<file path="src/rtl/proc_pkg.sv">
// proc_pkg: phase-sequencer states and opcode constants shared with the control decoder
package proc_pkg;
  localparam int NUM_PHASES = 5;
  localparam logic [1:0] OP_ALU = 2'b11;
  localparam logic [3:0] ALU_HLT = 4'b1111;
  typedef enum logic [2:0] {IDLE, P0, P1, P2, P3, P4} state_t;
endpackage

</file>
<file path="src/rtl/phase_sequencer_if.sv">
// phase_sequencer_if: run-control, IR, ALU-flag and phase/status bundle of the phase sequencer
interface phase_sequencer_if import proc_pkg::*; #(parameter int CNT_W = 16);
`ifdef PHASE_SEQ_SINGLE_STEP_EN
  logic step_req;
`endif
  logic exec_req;
  logic [15:0] instruction;
  logic flag_we;
  logic alu_s, alu_z, alu_c, alu_v;
  logic [NUM_PHASES-1:0] phase;
  logic p0, exec, pc_e;
  logic S, Z, C, V;
  logic halted;
  logic [CNT_W-1:0] instr_count;
  modport master (
`ifdef PHASE_SEQ_SINGLE_STEP_EN
    output step_req,
`endif
    output exec_req, instruction, flag_we, alu_s, alu_z, alu_c, alu_v,
    input phase, p0, exec, pc_e, S, Z, C, V, halted, instr_count
  );
  modport slave (
`ifdef PHASE_SEQ_SINGLE_STEP_EN
    input step_req,
`endif
    input exec_req, instruction, flag_we, alu_s, alu_z, alu_c, alu_v,
    output phase, p0, exec, pc_e, S, Z, C, V, halted, instr_count
  );
endinterface

</file>
<file path="src/rtl/phase_sequencer_flag_reg.sv">
// flag_reg: S/Z/C/V condition-flag register with load enable
module flag_reg (
  input  logic       clk,
  input  logic       rst,
  input  logic       load,
  input  logic [3:0] d,
  output logic [3:0] q
);
  always_ff @(posedge clk or negedge rst)
    if (!rst) q <= 4'b0;
    else if (load) q <= d;
endmodule

</file>
<file path="src/rtl/phase_sequencer.sv">
// phase_sequencer: run/stop control and five-phase sequencer; PHASE_SEQ_SINGLE_STEP_EN adds step_req
module phase_sequencer import proc_pkg::*; #(parameter int CNT_W = 16) (
  input logic clk,
  input logic rst,
  phase_sequencer_if.slave bus
);
  state_t state, state_nx;
  logic hlt, stop, halted, single, start, is_hlt;
  logic [CNT_W-1:0] count;
  logic [3:0] flags;
  assign is_hlt = bus.instruction[15:14] == OP_ALU && bus.instruction[7:4] == ALU_HLT;
`ifdef PHASE_SEQ_SINGLE_STEP_EN
  assign start = bus.exec_req | bus.step_req;
  // a single-step run ends after its P4; exec_req wins when both arrive together
  always_ff @(posedge clk or negedge rst)
    if (!rst) single <= 1'b0;
    else if (state == IDLE) single <= bus.step_req & ~bus.exec_req;
`else
  assign start = bus.exec_req;
  assign single = 1'b0;
`endif
  always_comb begin
    state_nx = state;
    case (state)
      IDLE: state_nx = start ? P0 : IDLE;
      P0: state_nx = P1;
      P1: state_nx = P2;
      P2: state_nx = P3;
      P3: state_nx = P4;
      P4: state_nx = (hlt | stop | bus.exec_req | single) ? IDLE : P0;
      default: state_nx = IDLE;
    endcase
  end
  always_ff @(posedge clk or negedge rst)
    if (!rst) begin
      state <= IDLE;
      hlt <= 1'b0;
      stop <= 1'b0;
      halted <= 1'b0;
      count <= '0;
    end else begin
      state <= state_nx;
      hlt <= (state == P1) ? is_hlt : (state == P4) ? 1'b0 : hlt;
      stop <= (state != IDLE) & (stop | bus.exec_req);
      halted <= (state == P4 && hlt) ? 1'b1 : (state == IDLE && bus.exec_req) ? 1'b0 : halted;
      if (state == P4) count <= count + 1'b1;
    end
  flag_reg u_flag_reg (
    .clk(clk),
    .rst(rst),
    .load(bus.flag_we && state == P2),
    .d({bus.alu_s, bus.alu_z, bus.alu_c, bus.alu_v}),
    .q(flags)
  );
  assign bus.phase = {state == P4, state == P3, state == P2, state == P1, state == P0};
  assign bus.p0 = state == P0;
  assign bus.exec = state != IDLE;
  assign bus.pc_e = state == P4;
  assign {bus.S, bus.Z, bus.C, bus.V} = flags;
  assign bus.halted = halted;
  assign bus.instr_count = count;
endmodule
</file>
<file path="src/flat_wrapper.sv">
// flat-port wrapper written by rule: the top's interface ports become plain ports
module phase_sequencer_flat import proc_pkg::*;
#(parameter int CNT_W = 16)
  (clk, rst, bus_exec_req, bus_instruction, bus_flag_we, bus_alu_s, bus_alu_z, bus_alu_c, bus_alu_v, bus_phase, bus_p0, bus_exec, bus_pc_e, bus_S, bus_Z, bus_C, bus_V, bus_halted, bus_instr_count);
  phase_sequencer_if #(.CNT_W(CNT_W)) bus_i ();
  input logic clk;
  input logic rst;
  input wire logic [$bits(bus_i.exec_req)-1:0] bus_exec_req;
  input wire logic [$bits(bus_i.instruction)-1:0] bus_instruction;
  input wire logic [$bits(bus_i.flag_we)-1:0] bus_flag_we;
  input wire logic [$bits(bus_i.alu_s)-1:0] bus_alu_s;
  input wire logic [$bits(bus_i.alu_z)-1:0] bus_alu_z;
  input wire logic [$bits(bus_i.alu_c)-1:0] bus_alu_c;
  input wire logic [$bits(bus_i.alu_v)-1:0] bus_alu_v;
  output wire logic [$bits(bus_i.phase)-1:0] bus_phase;
  output wire logic [$bits(bus_i.p0)-1:0] bus_p0;
  output wire logic [$bits(bus_i.exec)-1:0] bus_exec;
  output wire logic [$bits(bus_i.pc_e)-1:0] bus_pc_e;
  output wire logic [$bits(bus_i.S)-1:0] bus_S;
  output wire logic [$bits(bus_i.Z)-1:0] bus_Z;
  output wire logic [$bits(bus_i.C)-1:0] bus_C;
  output wire logic [$bits(bus_i.V)-1:0] bus_V;
  output wire logic [$bits(bus_i.halted)-1:0] bus_halted;
  output wire logic [$bits(bus_i.instr_count)-1:0] bus_instr_count;
  assign bus_i.exec_req = bus_exec_req;
  assign bus_i.instruction = bus_instruction;
  assign bus_i.flag_we = bus_flag_we;
  assign bus_i.alu_s = bus_alu_s;
  assign bus_i.alu_z = bus_alu_z;
  assign bus_i.alu_c = bus_alu_c;
  assign bus_i.alu_v = bus_alu_v;
  assign bus_phase = bus_i.phase;
  assign bus_p0 = bus_i.p0;
  assign bus_exec = bus_i.exec;
  assign bus_pc_e = bus_i.pc_e;
  assign bus_S = bus_i.S;
  assign bus_Z = bus_i.Z;
  assign bus_C = bus_i.C;
  assign bus_V = bus_i.V;
  assign bus_halted = bus_i.halted;
  assign bus_instr_count = bus_i.instr_count;
  phase_sequencer #(.CNT_W(CNT_W)) u_core (.clk(clk), .rst(rst), .bus(bus_i));
endmodule
</file>
<file path="config.mk">
export PLATFORM = ihp-sg13g2
export DESIGN_NAME = phase_sequencer_flat
export DESIGN_NICKNAME = d
export VERILOG_FILES = /design/src/rtl/proc_pkg.sv /design/src/rtl/phase_sequencer_if.sv /design/src/rtl/phase_sequencer_flag_reg.sv /design/src/rtl/phase_sequencer.sv /design/src/flat_wrapper.sv
export SDC_FILE = /design/constraint.sdc
export NUM_CORES = 1
export LEC_CHECK = 0
export ABC_AREA = 1
export BUFFER_PORTS_ARGS = -buffer_cell sg13g2_buf_2
export CORE_MARGIN = 25
export CORE_UTILIZATION = 52
export CTS_CLUSTER_SIZE = 6
export DETAILED_ROUTE_END_ITERATION = 16
export HOLD_SLACK_MARGIN = 0.06
export PLACE_DENSITY_LB_ADDON = 0.25
export SLEW_MARGIN = 20
export SYNTH_ARGS = -nofsm -noshare
export SYNTH_HDL_FRONTEND = slang
export SYNTH_SLANG_ARGS = --single-unit
</file>
<file path="constraint.sdc">
create_clock -name clk -period 3.8 [get_ports clk]
set_clock_uncertainty 0.2 [all_clocks]
set_input_delay 0.38 -clock clk [delete_from_list [all_inputs] [get_ports clk]]
set_output_delay 0.38 -clock clk [all_outputs]
set_load 0.02 [all_outputs]
</file>
==> run summary, run 1 <==
The flow ran to the end, and the final reports show no timing, DRC or antenna violations. The initial antenna violation count came out at 0. The Metal2 usage in global routing came out at 13.0%. The clock tree synthesis step divided the H-tree into 2 levels.

The number of setup buffers added after CTS is 0. The analysis attributes to cell leakage a power of 95.5 nW. In this run the worst path has a maximum fanout of 4.

The smallest clock period supported by the final layout is computed as 1.45 ns. The synthesized netlist devotes 19.4% of its cell area to simple gates. IR analysis of the VDD net gives a maximum drop of 1.19 mV.

The top cell type's share of synthesized area was 60.1%; the worst slew slack as a fraction of its limit was 91.2%. The die covers 13000 um^2. The synthesized netlist devotes 10.3% of its cell area to XOR and XNOR gates. The first global-routing pass estimated 6180 um of wire. The tools report the number of buffers inserted for hold repair after clock tree synthesis as 0. After synthesis, the netlist uses 23 different library cells.

For this run, design rule violations remaining after detail routing come to 0. The flow inserted 0 tap cells. The root buffer cell chosen for the clock tree is sg13g2_buf_2. Data arrives at the worst endpoint at 1.35 ns. The sequential fraction of the synthesis area was 60.1%. By area the synthesized netlist is led by sg13g2_dfrbpq_1, sg13g2_xnor2_1, sg13g2_nand2_2, sg13g2_mux2_1, sg13g2_xor2_1. The routed length on Metal3 was 1600 um; the width of the die was 114 um. The count of buffers from port buffering was 42; the transition time of the tightest slew-check pin was 0.222 ns.

Setup repair after global routing left no endpoint under its margin. The largest single stage delay on the critical path is 0.25 ns. 0 antenna diodes ended up in the layout.

The tools report the post-route antenna net violation count as 0. For the combined global-route utilization of all metal layers, the log shows 4.56%. Worst setup path category: reg -> reg. In this run the count of I/O pins placed on the die edge is 53. By area, the combinational part of the netlist is dominated by simple AND/OR/NAND/NOR gates. The part of the cycle the worst path needs is 38.3%, and the clock transition at the registers of the reported paths is 0.07 ns. The startpoint of the lowest-slack register-to-register path is u_core.bus.instr_count[0]$_DFFE_PN0P_. A synthesized cell averages 19.6 um^2.

The number of nets in the synthesized netlist is 132. Final wirelength: 4070 um. The run gives 2 as the deepest clock path buffer count. The total power of the final layout came out at 735 uW. After the flow finishes, the layout carries non-filler instances totaling 158. For the count of endpoints failing setup in the final report, the log shows 0.

The area of the placeable core is 3830 um^2, and the starting utilization of the core area is 55.4%. The aggregate negative setup slack came out at 0 ns. In the routed layout, each cell is associated on average with a via count of 5.28.

In the final routing, the length of wire on Metal2 measures 2430 um. The number of max-capacitance violations reported was 0; the y dimension of the die was 114 um. The total overflow left after global routing is 0. After synthesis, the share of cell area in mux cells is 3.42%. Largest delay contributor family on the critical path: simple AND/OR/NAND/NOR gates. The clock insertion delay at the later pin of the skew report was 0.20 ns; the routed wirelength normalized by instance count was 25.8 um. For this design, the slowest cell found on the critical path is sg13g2_dfrbpq_1.

Traced cell by cell, the critical path runs through nand2_2, nor2_2, nand4_1, nor3_2, nand4_1, nor3_2, nand2_1, nand2_1, nand2_1. The library cells used most frequently in the layout, excluding fill and tap cells, are sg13g2_buf_2, sg13g2_dfrbpq_1, sg13g2_inv_1. The number of pins exceeding their max-slew limit in the final report came out at 0.

For the number of global-route vias before repair, the log shows 879. Detailed routing placed a total of 43 um of wire on Metal4. Routability-driven placement finished with a final weighted congestion of 0.557. In this run the cell area of the synthesized design comes to 2120 um^2. The cell occurring most often along the worst timing path was sg13g2_nand2_1.

The number of clock buffers added by TritonCTS is 5. The detailed placer's ending HPWL is 3420 um, and the required time of the worst setup path is 3.70 ns. TritonCTS built the clock tree. In this run, post-CTS repair resized a total of 0 instances. The critical path contains buffers and inverters numbering 0 combined.

For the Metal4 routing resource usage after global routing, the log shows 0%. In this run the worst setup path begins at u_core.bus.instr_count[0]$_DFFE_PN0P_. The kind of path behind the tightest hold check is reg -> reg. Kind of end point of the critical path: a flip-flop. For the final-report hold violation count, the log shows 0.

The maximum number of pins on one net before global-route repair came out at 9. The logs give 16 for the number of core rows and 26 for the count of clock tree sinks. In this run the power density over the cells is 287 nW/um^2. The most utilized layer in the global route result is Metal2. Synthesis produced 108 cells.

The area growth from synthesis to layout is 21.0%. The register bit count reported by yosys was 26. The type of element launching the critical path was a flip-flop. Based on the critical path, the design can be clocked at up to 688 MHz. In this run, placement finished with an instance count of 151. Global routing used 6.11% of the available Metal3 tracks.

The total number of vias came out at 835. Summing the areas of all compound-gate instances in the mapped netlist gives 2.22% of the synthesized area. The library cell used most frequently in the layout, excluding fill and tap cells, is sg13g2_buf_2. Of the cells placed in the final design, the portion with a size suffix greater than 1 is 39.9%.

The tools report the number of max-fanout violations in the final report as 0. After filler insertion, the fill cell instance count of the layout stands at 181. The startpoint of the lowest-slack hold path is u_core.bus.instr_count[15]$_DFFE_PN0P_. After the last flow step, the layout net total stands at 182. The tools report the number of warnings issued by yosys as 1. Before antenna repair, the detailed router went through 4 iterations. The detailed router finished its first iteration with 39 violations. Of all cell types, the one taking the most synthesized area is sg13g2_dfrbpq_1.
## worst paths after layout
path	endpoint	slack, ns	cells after the start
worst max-delay path	u_core.bus.instr_count[14]$_DFFE_PN0P_	2.35	9
worst min-delay path	u_core.bus.instr_count[15]$_DFFE_PN0P_	0.09	1
worst max register to register	u_core.bus.instr_count[14]$_DFFE_PN0P_	2.35	9
worst min register to register	u_core.bus.instr_count[15]$_DFFE_PN0P_	0.09	1
max in group asynchronous	u_core.u_flag_reg.q[3]$_DFFE_PN0P_	2.70	3
min in group asynchronous	u_core.bus.instr_count[9]$_DFFE_PN0P_	0.20	1
## layer usage
layer	part of all wire (%)	up-vias
Metal2	60	362
Metal1	-	465
Metal5	0	-
Metal4	1.1	0
Metal3	39	8
## flip-flops by register name, indices dropped and copies added, names as in the netlist
| signal | cells |
|---|---|
| u_core.bus.instr_count | 16 |
| u_core.hlt | 1 |
| u_core.bus.halted | 1 |
| u_core.u_flag_reg.q | 4 |
| u_core.state | 3 |
| u_core.stop | 1 |
## Yosys cell counts
library cell     number
sg13g2_a22oi_1        1
sg13g2_and3_1         1
sg13g2_buf_1          2
sg13g2_dfrbpq_1      26
sg13g2_inv_1         12
sg13g2_inv_2          1
sg13g2_inv_4          1
sg13g2_mux2_1         4
sg13g2_nand2_1        9
sg13g2_nand2_2        7
sg13g2_nand2b_1       2
sg13g2_nand3_1        5
sg13g2_nand3b_1       1
sg13g2_nand4_1        3
sg13g2_nor2_1         3
sg13g2_nor2_2         3
sg13g2_nor2b_1        1
sg13g2_nor2b_2        2
sg13g2_nor3_1         3
sg13g2_nor3_2         2
sg13g2_o21ai_1        4
sg13g2_xnor2_1       10
sg13g2_xor2_1         5
## report_power, final
part           switching, mW  internal, mW
Combinational          0.103        0.0745
Sequential            0.0289         0.445
Clock                 0.0555        0.0281
## cell type report
type | instances | area, um^2 | area share (%)
clock buffers | 5 | 45.4 | 1.77
inverters | 14 | 83.5 | 3.25
flip-flops and latches | 26 | 1270 | 49.6
repair buffers | 45 | 403 | 15.7
clock inverters | 2 | 10.9 | 0.424
multi-input cells | 66 | 749 | 29.2
## cell families after synthesis
group / Yosys count
multiplexers: 4
AO/OA/AOI/OAI: 5
AND/OR/NAND/NOR: 42
buffers and inverters: 16
XOR/XNOR: 15
flip-flops: 26
## metrics by stage
stage               worst slack (ns)  area, um^2  hold slack (ns)  util (%)
floorplan                       2.45        2120           0.0746         -
global placement                2.41        2510           0.0715      65.5
detailed placement              2.35        2510           0.0739      65.5
CTS                             2.33        2570           0.0975      67.0
global route                    2.18        2570            0.102      67.0
finish                          2.35        2570           0.0906      67.0
Note: power is estimated with default switching activity, not from simulation.
==> run 2, diff against run 1 <==
- CORE_UTILIZATION: 52 -> 48
- clock period: 3.8 -> 1.4 ns (I/O delays scaled with it)
==> run summary, run 2 (same netlist as run 1, synthesis figures left out) <==
The run gives 5 (unchanged) as the number of buffers added by the clock tree synthesis step. Setup repair after global routing could not meet its margin everywhere. Combined global-route utilization of all metal layers: 4.30% (was 4.56%). The last weighted congestion value of the routability-driven placer was 0.490 (was 0.557). The run gives 1.26 ns (was 1.35 ns) as the data arrival time of the critical path. The final-report hold violation count was 0 (unchanged); the width of the die was 116 um (was 114 um).

The run finished with clean final reports. The part of the cycle the worst path needs was 97.3% (was 38.3%); the number of optimization iterations in the first detailed-route pass was 4 (unchanged). The number of vias per cell after detailed routing works out to 5.12 (was 5.28). The type of element launching the critical path is a flip-flop (unchanged).

For the count of endpoints failing setup in the final report, the log shows 0 (unchanged). The run gives 1.29 ns (was 3.70 ns) as the required time of the worst setup path. The number of core rows was 17 (was 16); the deepest clock path buffer count was 2 (unchanged). The count of cells along the worst hold path is 3 (was 1), and the routed wirelength normalized by instance count is 23.4 um (was 25.8 um). The worst setup path category was reg -> reg (unchanged). The logs give 26 (unchanged) for the count of clock tree sinks and 0 (unchanged) for the number of pins exceeding their max-slew limit in the final report. The final critical delay including setup and external delays came out at 1.36 ns (was 1.45 ns). The transition time of the tightest slew-check pin works out to 0.233 ns (was 0.222 ns).

Commonest non-fill, non-tap cells in the layout: sg13g2_buf_2, sg13g2_dfrbpq_1, sg13g2_inv_1, sg13g2_buf_1, sg13g2_xnor2_1 (was sg13g2_buf_2, sg13g2_dfrbpq_1, sg13g2_inv_1). The tools report the end of the worst register-to-register path as u_core.bus.instr_count[14]$_DFFE_PN0P_ (unchanged). The path depth of the worst reg2reg path was 9 (unchanged); the die area was 13600 um^2 (was 13000 um^2).

For the number of max-fanout violations in the final report, the log shows 0 (unchanged). The share of cells above drive strength 1 works out to 38.4% (was 39.9%). The clock insertion delay at the later pin of the skew report is 0.20 ns (about the same). The wire length of the first global-routing pass was 6510 um (was 6180 um). The tools report the startpoint of the lowest-slack register-to-register path as u_core.bus.instr_count[2]$_DFFE_PN0P_ (was u_core.bus.instr_count[0]$_DFFE_PN0P_).

The count of inserted tapcells was 0 (unchanged). The leakage power was 105 nW (was 95.5 nW); the total overflow reported by the global router was 0 (unchanged). The tools report the total number of nets in the final design as 201 (was 182). The starting utilization of the core area came out at 50.2% (was 55.4%).

The flip-flop count of the largest register after layout came out at 16 (unchanged). The run gives 4230 um^2 (was 3830 um^2) as the area of the placeable core. The minimum setup slack among reg-to-reg paths was 0.04 ns (was 2.35 ns). The tools report the post-route antenna net violation count as 0 (unchanged). Number of max-capacitance violations reported: 0 (unchanged). The fmax was 734 MHz (was 688 MHz); the worst-case vdd ir drop was 5.02 mV (was 1.19 mV). The deepest level of the CTS H-tree is 2 (unchanged), and the number of global-route vias before repair is 986 (was 879).

For the number of diodes added for antenna fixing, the log shows 0 (unchanged). Y dimension of the die: 116 um (was 114 um). The kind of end point of the critical path is a flip-flop (unchanged). The terminating pin of the worst hold path is u_core.u_flag_reg.q[1]$_DFFE_PN0P_ (was u_core.bus.instr_count[15]$_DFFE_PN0P_). The aggregate negative setup slack came out at 0 ns (unchanged).

The count of buffers from port buffering was 42 (unchanged). The startpoint of the lowest-slack hold path was bus_flag_we (was u_core.bus.instr_count[15]$_DFFE_PN0P_). The kind of path behind the tightest hold check was in -> reg (was reg -> reg). The most frequent standard cell in the layout excluding fill and tap cells was sg13g2_buf_2 (unchanged).

TritonCTS built the clock tree. The area added between synthesis and finish was 31.6% (was 21.0%). The number of design-rule violations left by the first detailed-router iteration is 33 (was 39).

For the DRC violation count after routing, the log shows 0 (unchanged). The worst slew slack as a fraction of its limit came out at 90.7% (was 91.2%). The tools report the worst-case hold slack as 0.0782 ns (was 0.0906 ns). The run gives 3390 um (was 3420 um) as the detailed placer's ending HPWL.

The initial antenna violation count was 0 (unchanged); the maximum number of pins on one net before global-route repair was 9 (unchanged). The tools report the total number of vias as 907 (was 835). The maximum net fanout on the critical path is 3 (was 4). The run gives 4140 um (was 4070 um) as the final wirelength.

Ratio of total power to cell area: 732 nW/um^2 (was 287 nW/um^2). The clock transition at the registers of the reported paths was 0.08 ns (was 0.07 ns). The root buffer cell was sg13g2_buf_2 (unchanged). The I/O pin count was 53 (unchanged).
run 2: how the worst max path moves through the flow:
stage | depth (start not counted) | endpoint | start
after floorplan | 9 | u_core.bus.instr_count[14]$_DFFE_PN0P_ | u_core.bus.instr_count[0]$_DFFE_PN0P_
after global placement | 9 | u_core.bus.instr_count[14]$_DFFE_PN0P_ | u_core.bus.instr_count[0]$_DFFE_PN0P_
after detailed placement | 9 | u_core.bus.instr_count[14]$_DFFE_PN0P_ | u_core.bus.instr_count[0]$_DFFE_PN0P_
after CTS | 9 | u_core.bus.instr_count[14]$_DFFE_PN0P_ | u_core.bus.instr_count[0]$_DFFE_PN0P_
after global routing | 9 | u_core.bus.instr_count[14]$_DFFE_PN0P_ | u_core.bus.instr_count[0]$_DFFE_PN0P_
final | 9 | u_core.bus.instr_count[14]$_DFFE_PN0P_ | u_core.bus.instr_count[2]$_DFFE_PN0P_
run 2: metal layers:
metal   share of wire [%]  wire, um  track usage, %
Metal2                 61      2510            11.6
Metal3                 39      1620            6.22
Metal4               0.12         5               0
Metal5                  0         0               0
run 2: what timing repair did:
item	in CTS	in global routing
setup buffers	0	3
hold buffers	8	0
pin swaps	1	3
endpoints found under the setup margin	1	6
gates resized for setup	0	5
endpoints found under the hold margin	10	0
run 2: worst max-delay path: stages (launching register included):
cell             delay, ns
sg13g2_dfrbpq_1       0.21
sg13g2_nand2_2        0.06
sg13g2_nor2_2         0.06
sg13g2_nand4_1        0.12
sg13g2_nor3_2         0.11
sg13g2_nand4_1        0.18
sg13g2_nor3_2         0.16
sg13g2_nand2_1        0.08
sg13g2_nand2_1        0.04
sg13g2_nand2_1        0.04
run 2: metrics by stage:
step,cells,worst slack (ns),total power [mW],instance area [um^2],util [%]
6_report,177,0.0373,2.04,2790,66.0
5_1_grt,177,-0.0932,2.13,2790,66.0
4_1_cts,174,0.000349,2.04,2750,65.2
3_5_place_dp,159,0.0182,1.82,2570,60.8
3_3_place_gp,159,0.0501,1.80,2570,60.8
2_1_floorplan,108,0.0493,1.58,2120,-
run 2: layout make-up:
| cell class | instances | area (um^2) |
|---|---|---|
| fill | 220 | 1440 |
| clock inverter | 2 | 10.9 |
| inverter | 14 | 83.5 |
| clock buffer | 5 | 45.4 |
| timing repair buffer | 64 | 613 |
| sequential | 26 | 1280 |
| multi-input combinational | 66 | 757 |
run 2: power by group:
part	internal [mW]	switching [mW]	total (mW)
logic	0.230	0.309	0.539
registers	1.22	0.0607	1.28
clock network	0.0763	0.150	0.226
==> run 3, diff against run 2 <==
- clock period: 1.4 -> 1.5 ns (I/O delays scaled with it)
==> run summary, run 3 (same netlist as run 1, synthesis figures left out) <==
Cell occurring most often along the worst timing path: sg13g2_nand2_1 (unchanged). The routed wirelength normalized by instance count works out to 24.1 um (was 23.4 um). The switching power came out at 469 uW (was 520 uW). The final critical delay including setup and external delays is 1.42 ns (was 1.36 ns).

The leakage power is 110 nW (was 105 nW). The deepest level of the CTS H-tree is 2 (unchanged), and the initial antenna violation count is 0 (unchanged). The flow ran to the end, and the final reports show no timing, DRC or antenna violations. The starting utilization of the core area was 50.2% (unchanged).

The total overflow reported by the global router is 0 (unchanged), and the total number of nets in the final design is 195 (was 201). The run gives 219 (was 220) as the count of fill cells added during filler insertion. Commonest non-fill, non-tap cells in the layout: sg13g2_buf_2, sg13g2_dfrbpq_1, sg13g2_inv_1 (was sg13g2_buf_2, sg13g2_dfrbpq_1, sg13g2_inv_1, sg13g2_buf_1, sg13g2_xnor2_1).

The combinational group share of total power came out at 25.7% (was 26.4%). The tools report the clock insertion delay at the later pin of the skew report as 0.20 ns (about the same). First element of the critical path: u_core.bus.instr_count[0]$_DFFE_PN0P_ (was u_core.bus.instr_count[2]$_DFFE_PN0P_). Sequential share of power: 63.4% (was 62.5%). The detailed placer's ending HPWL is 3370 um (was 3390 um), and the wire length of the first global-routing pass is 6160 um (was 6510 um). Final non-filler cell total: 171 (was 177). The kind of path behind the tightest hold check is in -> reg (unchanged). The number of diodes added for antenna fixing is 0 (unchanged). The critical path buffer and inverter count is 0 (unchanged). For the count of inserted tapcells, the log shows 0 (unchanged).

For the final wirelength, the log shows 4120 um (was 4140 um). Maximum net fanout on the critical path: 4 (was 3). Crit-path cells: nand2_2, nor2_2, nand4_1, nor3_2, nand4_1, nor3_2, nand2_1, nand2_1, nand2_1 (unchanged). Count of clock tree sinks: 26 (unchanged). Largest delay contributor family on the critical path: simple AND/OR/NAND/NOR gates (unchanged). For the worst slew slack as a fraction of its limit, the log shows 91.2% (was 90.7%). The data arrival time of the critical path is 1.32 ns (was 1.26 ns).

Clock group share of total power: 11.0% (was 11.1%). TritonCTS built the clock tree. The routed length on Metal2 is 2500 um (was 2510 um), and the area added between synthesis and finish is 29.1% (was 31.6%). The maximum number of pins on one net before global-route repair is 9 (unchanged), and the y dimension of the die is 116 um (unchanged). The run gives 0 (unchanged) as the final-report hold violation count. The clock transition at the registers of the reported paths works out to 0.08 ns (about the same). The routed length on Metal3 was 1600 um (was 1620 um). The most frequent standard cell in the layout excluding fill and tap cells is sg13g2_buf_2 (unchanged). For the count of endpoints failing setup in the final report, the log shows 0 (unchanged).

The number of max-fanout violations in the final report came out at 0 (unchanged). The tools report the root buffer cell as sg13g2_buf_2 (unchanged). The area of the placeable core was 4230 um^2 (unchanged); the deepest clock path buffer count was 2 (unchanged).

The flip-flop count of the largest register after layout works out to 16 (unchanged). For the Metal4 wirelength from detailed routing, the log shows 18 um (was 5 um). The number of global-route vias before repair is 924 (was 986).

Startpoint of the lowest-slack register-to-register path: u_core.bus.instr_count[0]$_DFFE_PN0P_ (was u_core.bus.instr_count[2]$_DFFE_PN0P_). The number of max-capacitance violations reported was 0 (unchanged). The run gives 1.88 mW (was 2.04 mW) as the total power of the final layout. The worst-case hold slack was 0.0923 ns (was 0.0782 ns). Worst setup path category: reg -> reg (unchanged). The number of buffers added by the clock tree synthesis step was 5 (unchanged); the DRC violation count after routing was 0 (unchanged). The worst-case vdd ir drop came out at 7.50 mV (was 5.02 mV). The delay of the slowest cell on the worst path was 0.22 ns (was 0.21 ns).

The number of design-rule violations left by the first detailed-router iteration came out at 27 (was 33). The logs give 1.42 mW (was 1.52 mW) for the internal portion of total power and 860 (was 907) for the total number of vias. Type of element launching the critical path: a flip-flop (unchanged). The number of optimization iterations in the first detailed-route pass was 3 (was 4); the share of cells above drive strength 1 was 38.6% (was 38.4%). The transition time of the tightest slew-check pin was 0.220 ns (was 0.233 ns). Setup repair after global routing could not meet its margin everywhere. The kind of end point of the critical path was a flip-flop (unchanged). The number of vias per cell after detailed routing is 5.03 (was 5.12), and the die area is 13600 um^2 (unchanged). The width of the die works out to 116 um (unchanged). The logs give 0 (unchanged) for the number of pins exceeding their max-slew limit in the final report and 17 (unchanged) for the number of core rows.

The combined global-route utilization of all metal layers is 4.13% (was 4.30%). For the required time of the worst setup path, the log shows 1.40 ns (was 1.29 ns). Count of buffers from port buffering: 42 (unchanged). The cell with the largest stage delay on the worst path is sg13g2_dfrbpq_2 (was sg13g2_dfrbpq_1). The post-route antenna net violation count was 0 (unchanged); the net switching fraction of the power was 24.9% (was 25.4%). The startpoint of the lowest-slack hold path was bus_flag_we (unchanged). The fmax was 705 MHz (was 734 MHz); the last weighted congestion value of the routability-driven placer was 0.491 (was 0.490).

The I/O pin count came out at 53 (unchanged). The total instance count after detailed placement is 154 (was 159), and the ratio of total power to cell area is 688 nW/um^2 (was 732 nW/um^2). The part of the cycle the worst path needs works out to 94.6% (was 97.3%).
run 3: timing repair:
action	CTS	global route
endpoints found under the setup margin	0	3
resized for setup	0	3
setup buffers	0	2
hold buffers	8	0
hold endpoints to repair	12	0
run 3: power by group through the flow:
| stage | Combinational [mW] | Clock (mW) | Sequential, mW |
|---|---|---|---|
| global placement | 0.458 | 0 | 1.21 |
| detailed placement | 0.465 | 0 | 1.21 |
| global route | 0.524 | 0.237 | 1.20 |
| CTS | 0.480 | 0.213 | 1.19 |
| finish | 0.484 | 0.207 | 1.19 |
| floorplan | 0.216 | 0 | 1.26 |
run 3: path summary, 6_finish.rpt:
kind	to	slack [ns]	cells after the start
worst max-delay path	u_core.bus.instr_count[14]$_DFFE_PN0P_	0.08	9
worst min-delay path	u_core.u_flag_reg.q[2]$_DFFE_PN0P_	0.09	3
worst max register to register	u_core.bus.instr_count[14]$_DFFE_PN0P_	0.08	9
worst min register to register	u_core.bus.instr_count[15]$_DFFE_PN0P_	0.09	1
max in group asynchronous	u_core.bus.instr_count[1]$_DFFE_PN0P_	0.46	3
min in group asynchronous	u_core.bus.instr_count[14]$_DFFE_PN0P_	0.34	2
run 3: area by class of cell:
class | count | area [um^2] | area share, %
clock buffer | 5 | 45.4 | 1.66
clock inverter | 2 | 10.9 | 0.398
timing repair buffer | 58 | 570 | 20.8
inverter | 14 | 83.5 | 3.05
sequential | 26 | 1280 | 46.7
multi-input combinational | 66 | 749 | 27.4
run 3: per-stage QoR:
step | cell area (um^2) | setup TNS (ns) | util [%] | setup WS, ns
final | 2740 | 0 | 64.8 | 0.0811
after CTS | 2720 | 0 | 64.3 | 0.0442
after global routing | 2740 | -0.0542 | 64.8 | -0.0282
after floorplan | 2120 | 0 | - | 0.149
after global placement | 2530 | 0 | 59.9 | 0.102
after detailed placement | 2530 | 0 | 59.9 | 0.0643
run 3: routing by layer:
layer	vias to the layer above	track usage, %	part of all wire, %
Metal1	492	-	-
Metal2	364	11.1	61
Metal3	4	6.06	39
Metal4	0	0	0.44
Metal5	-	0	0
run 3: tightest hold or removal path, cell delays in order:
cell,delay (ns)
sg13g2_buf_2,0.06
sg13g2_nand2_1,0.10
sg13g2_mux2_1,0.15
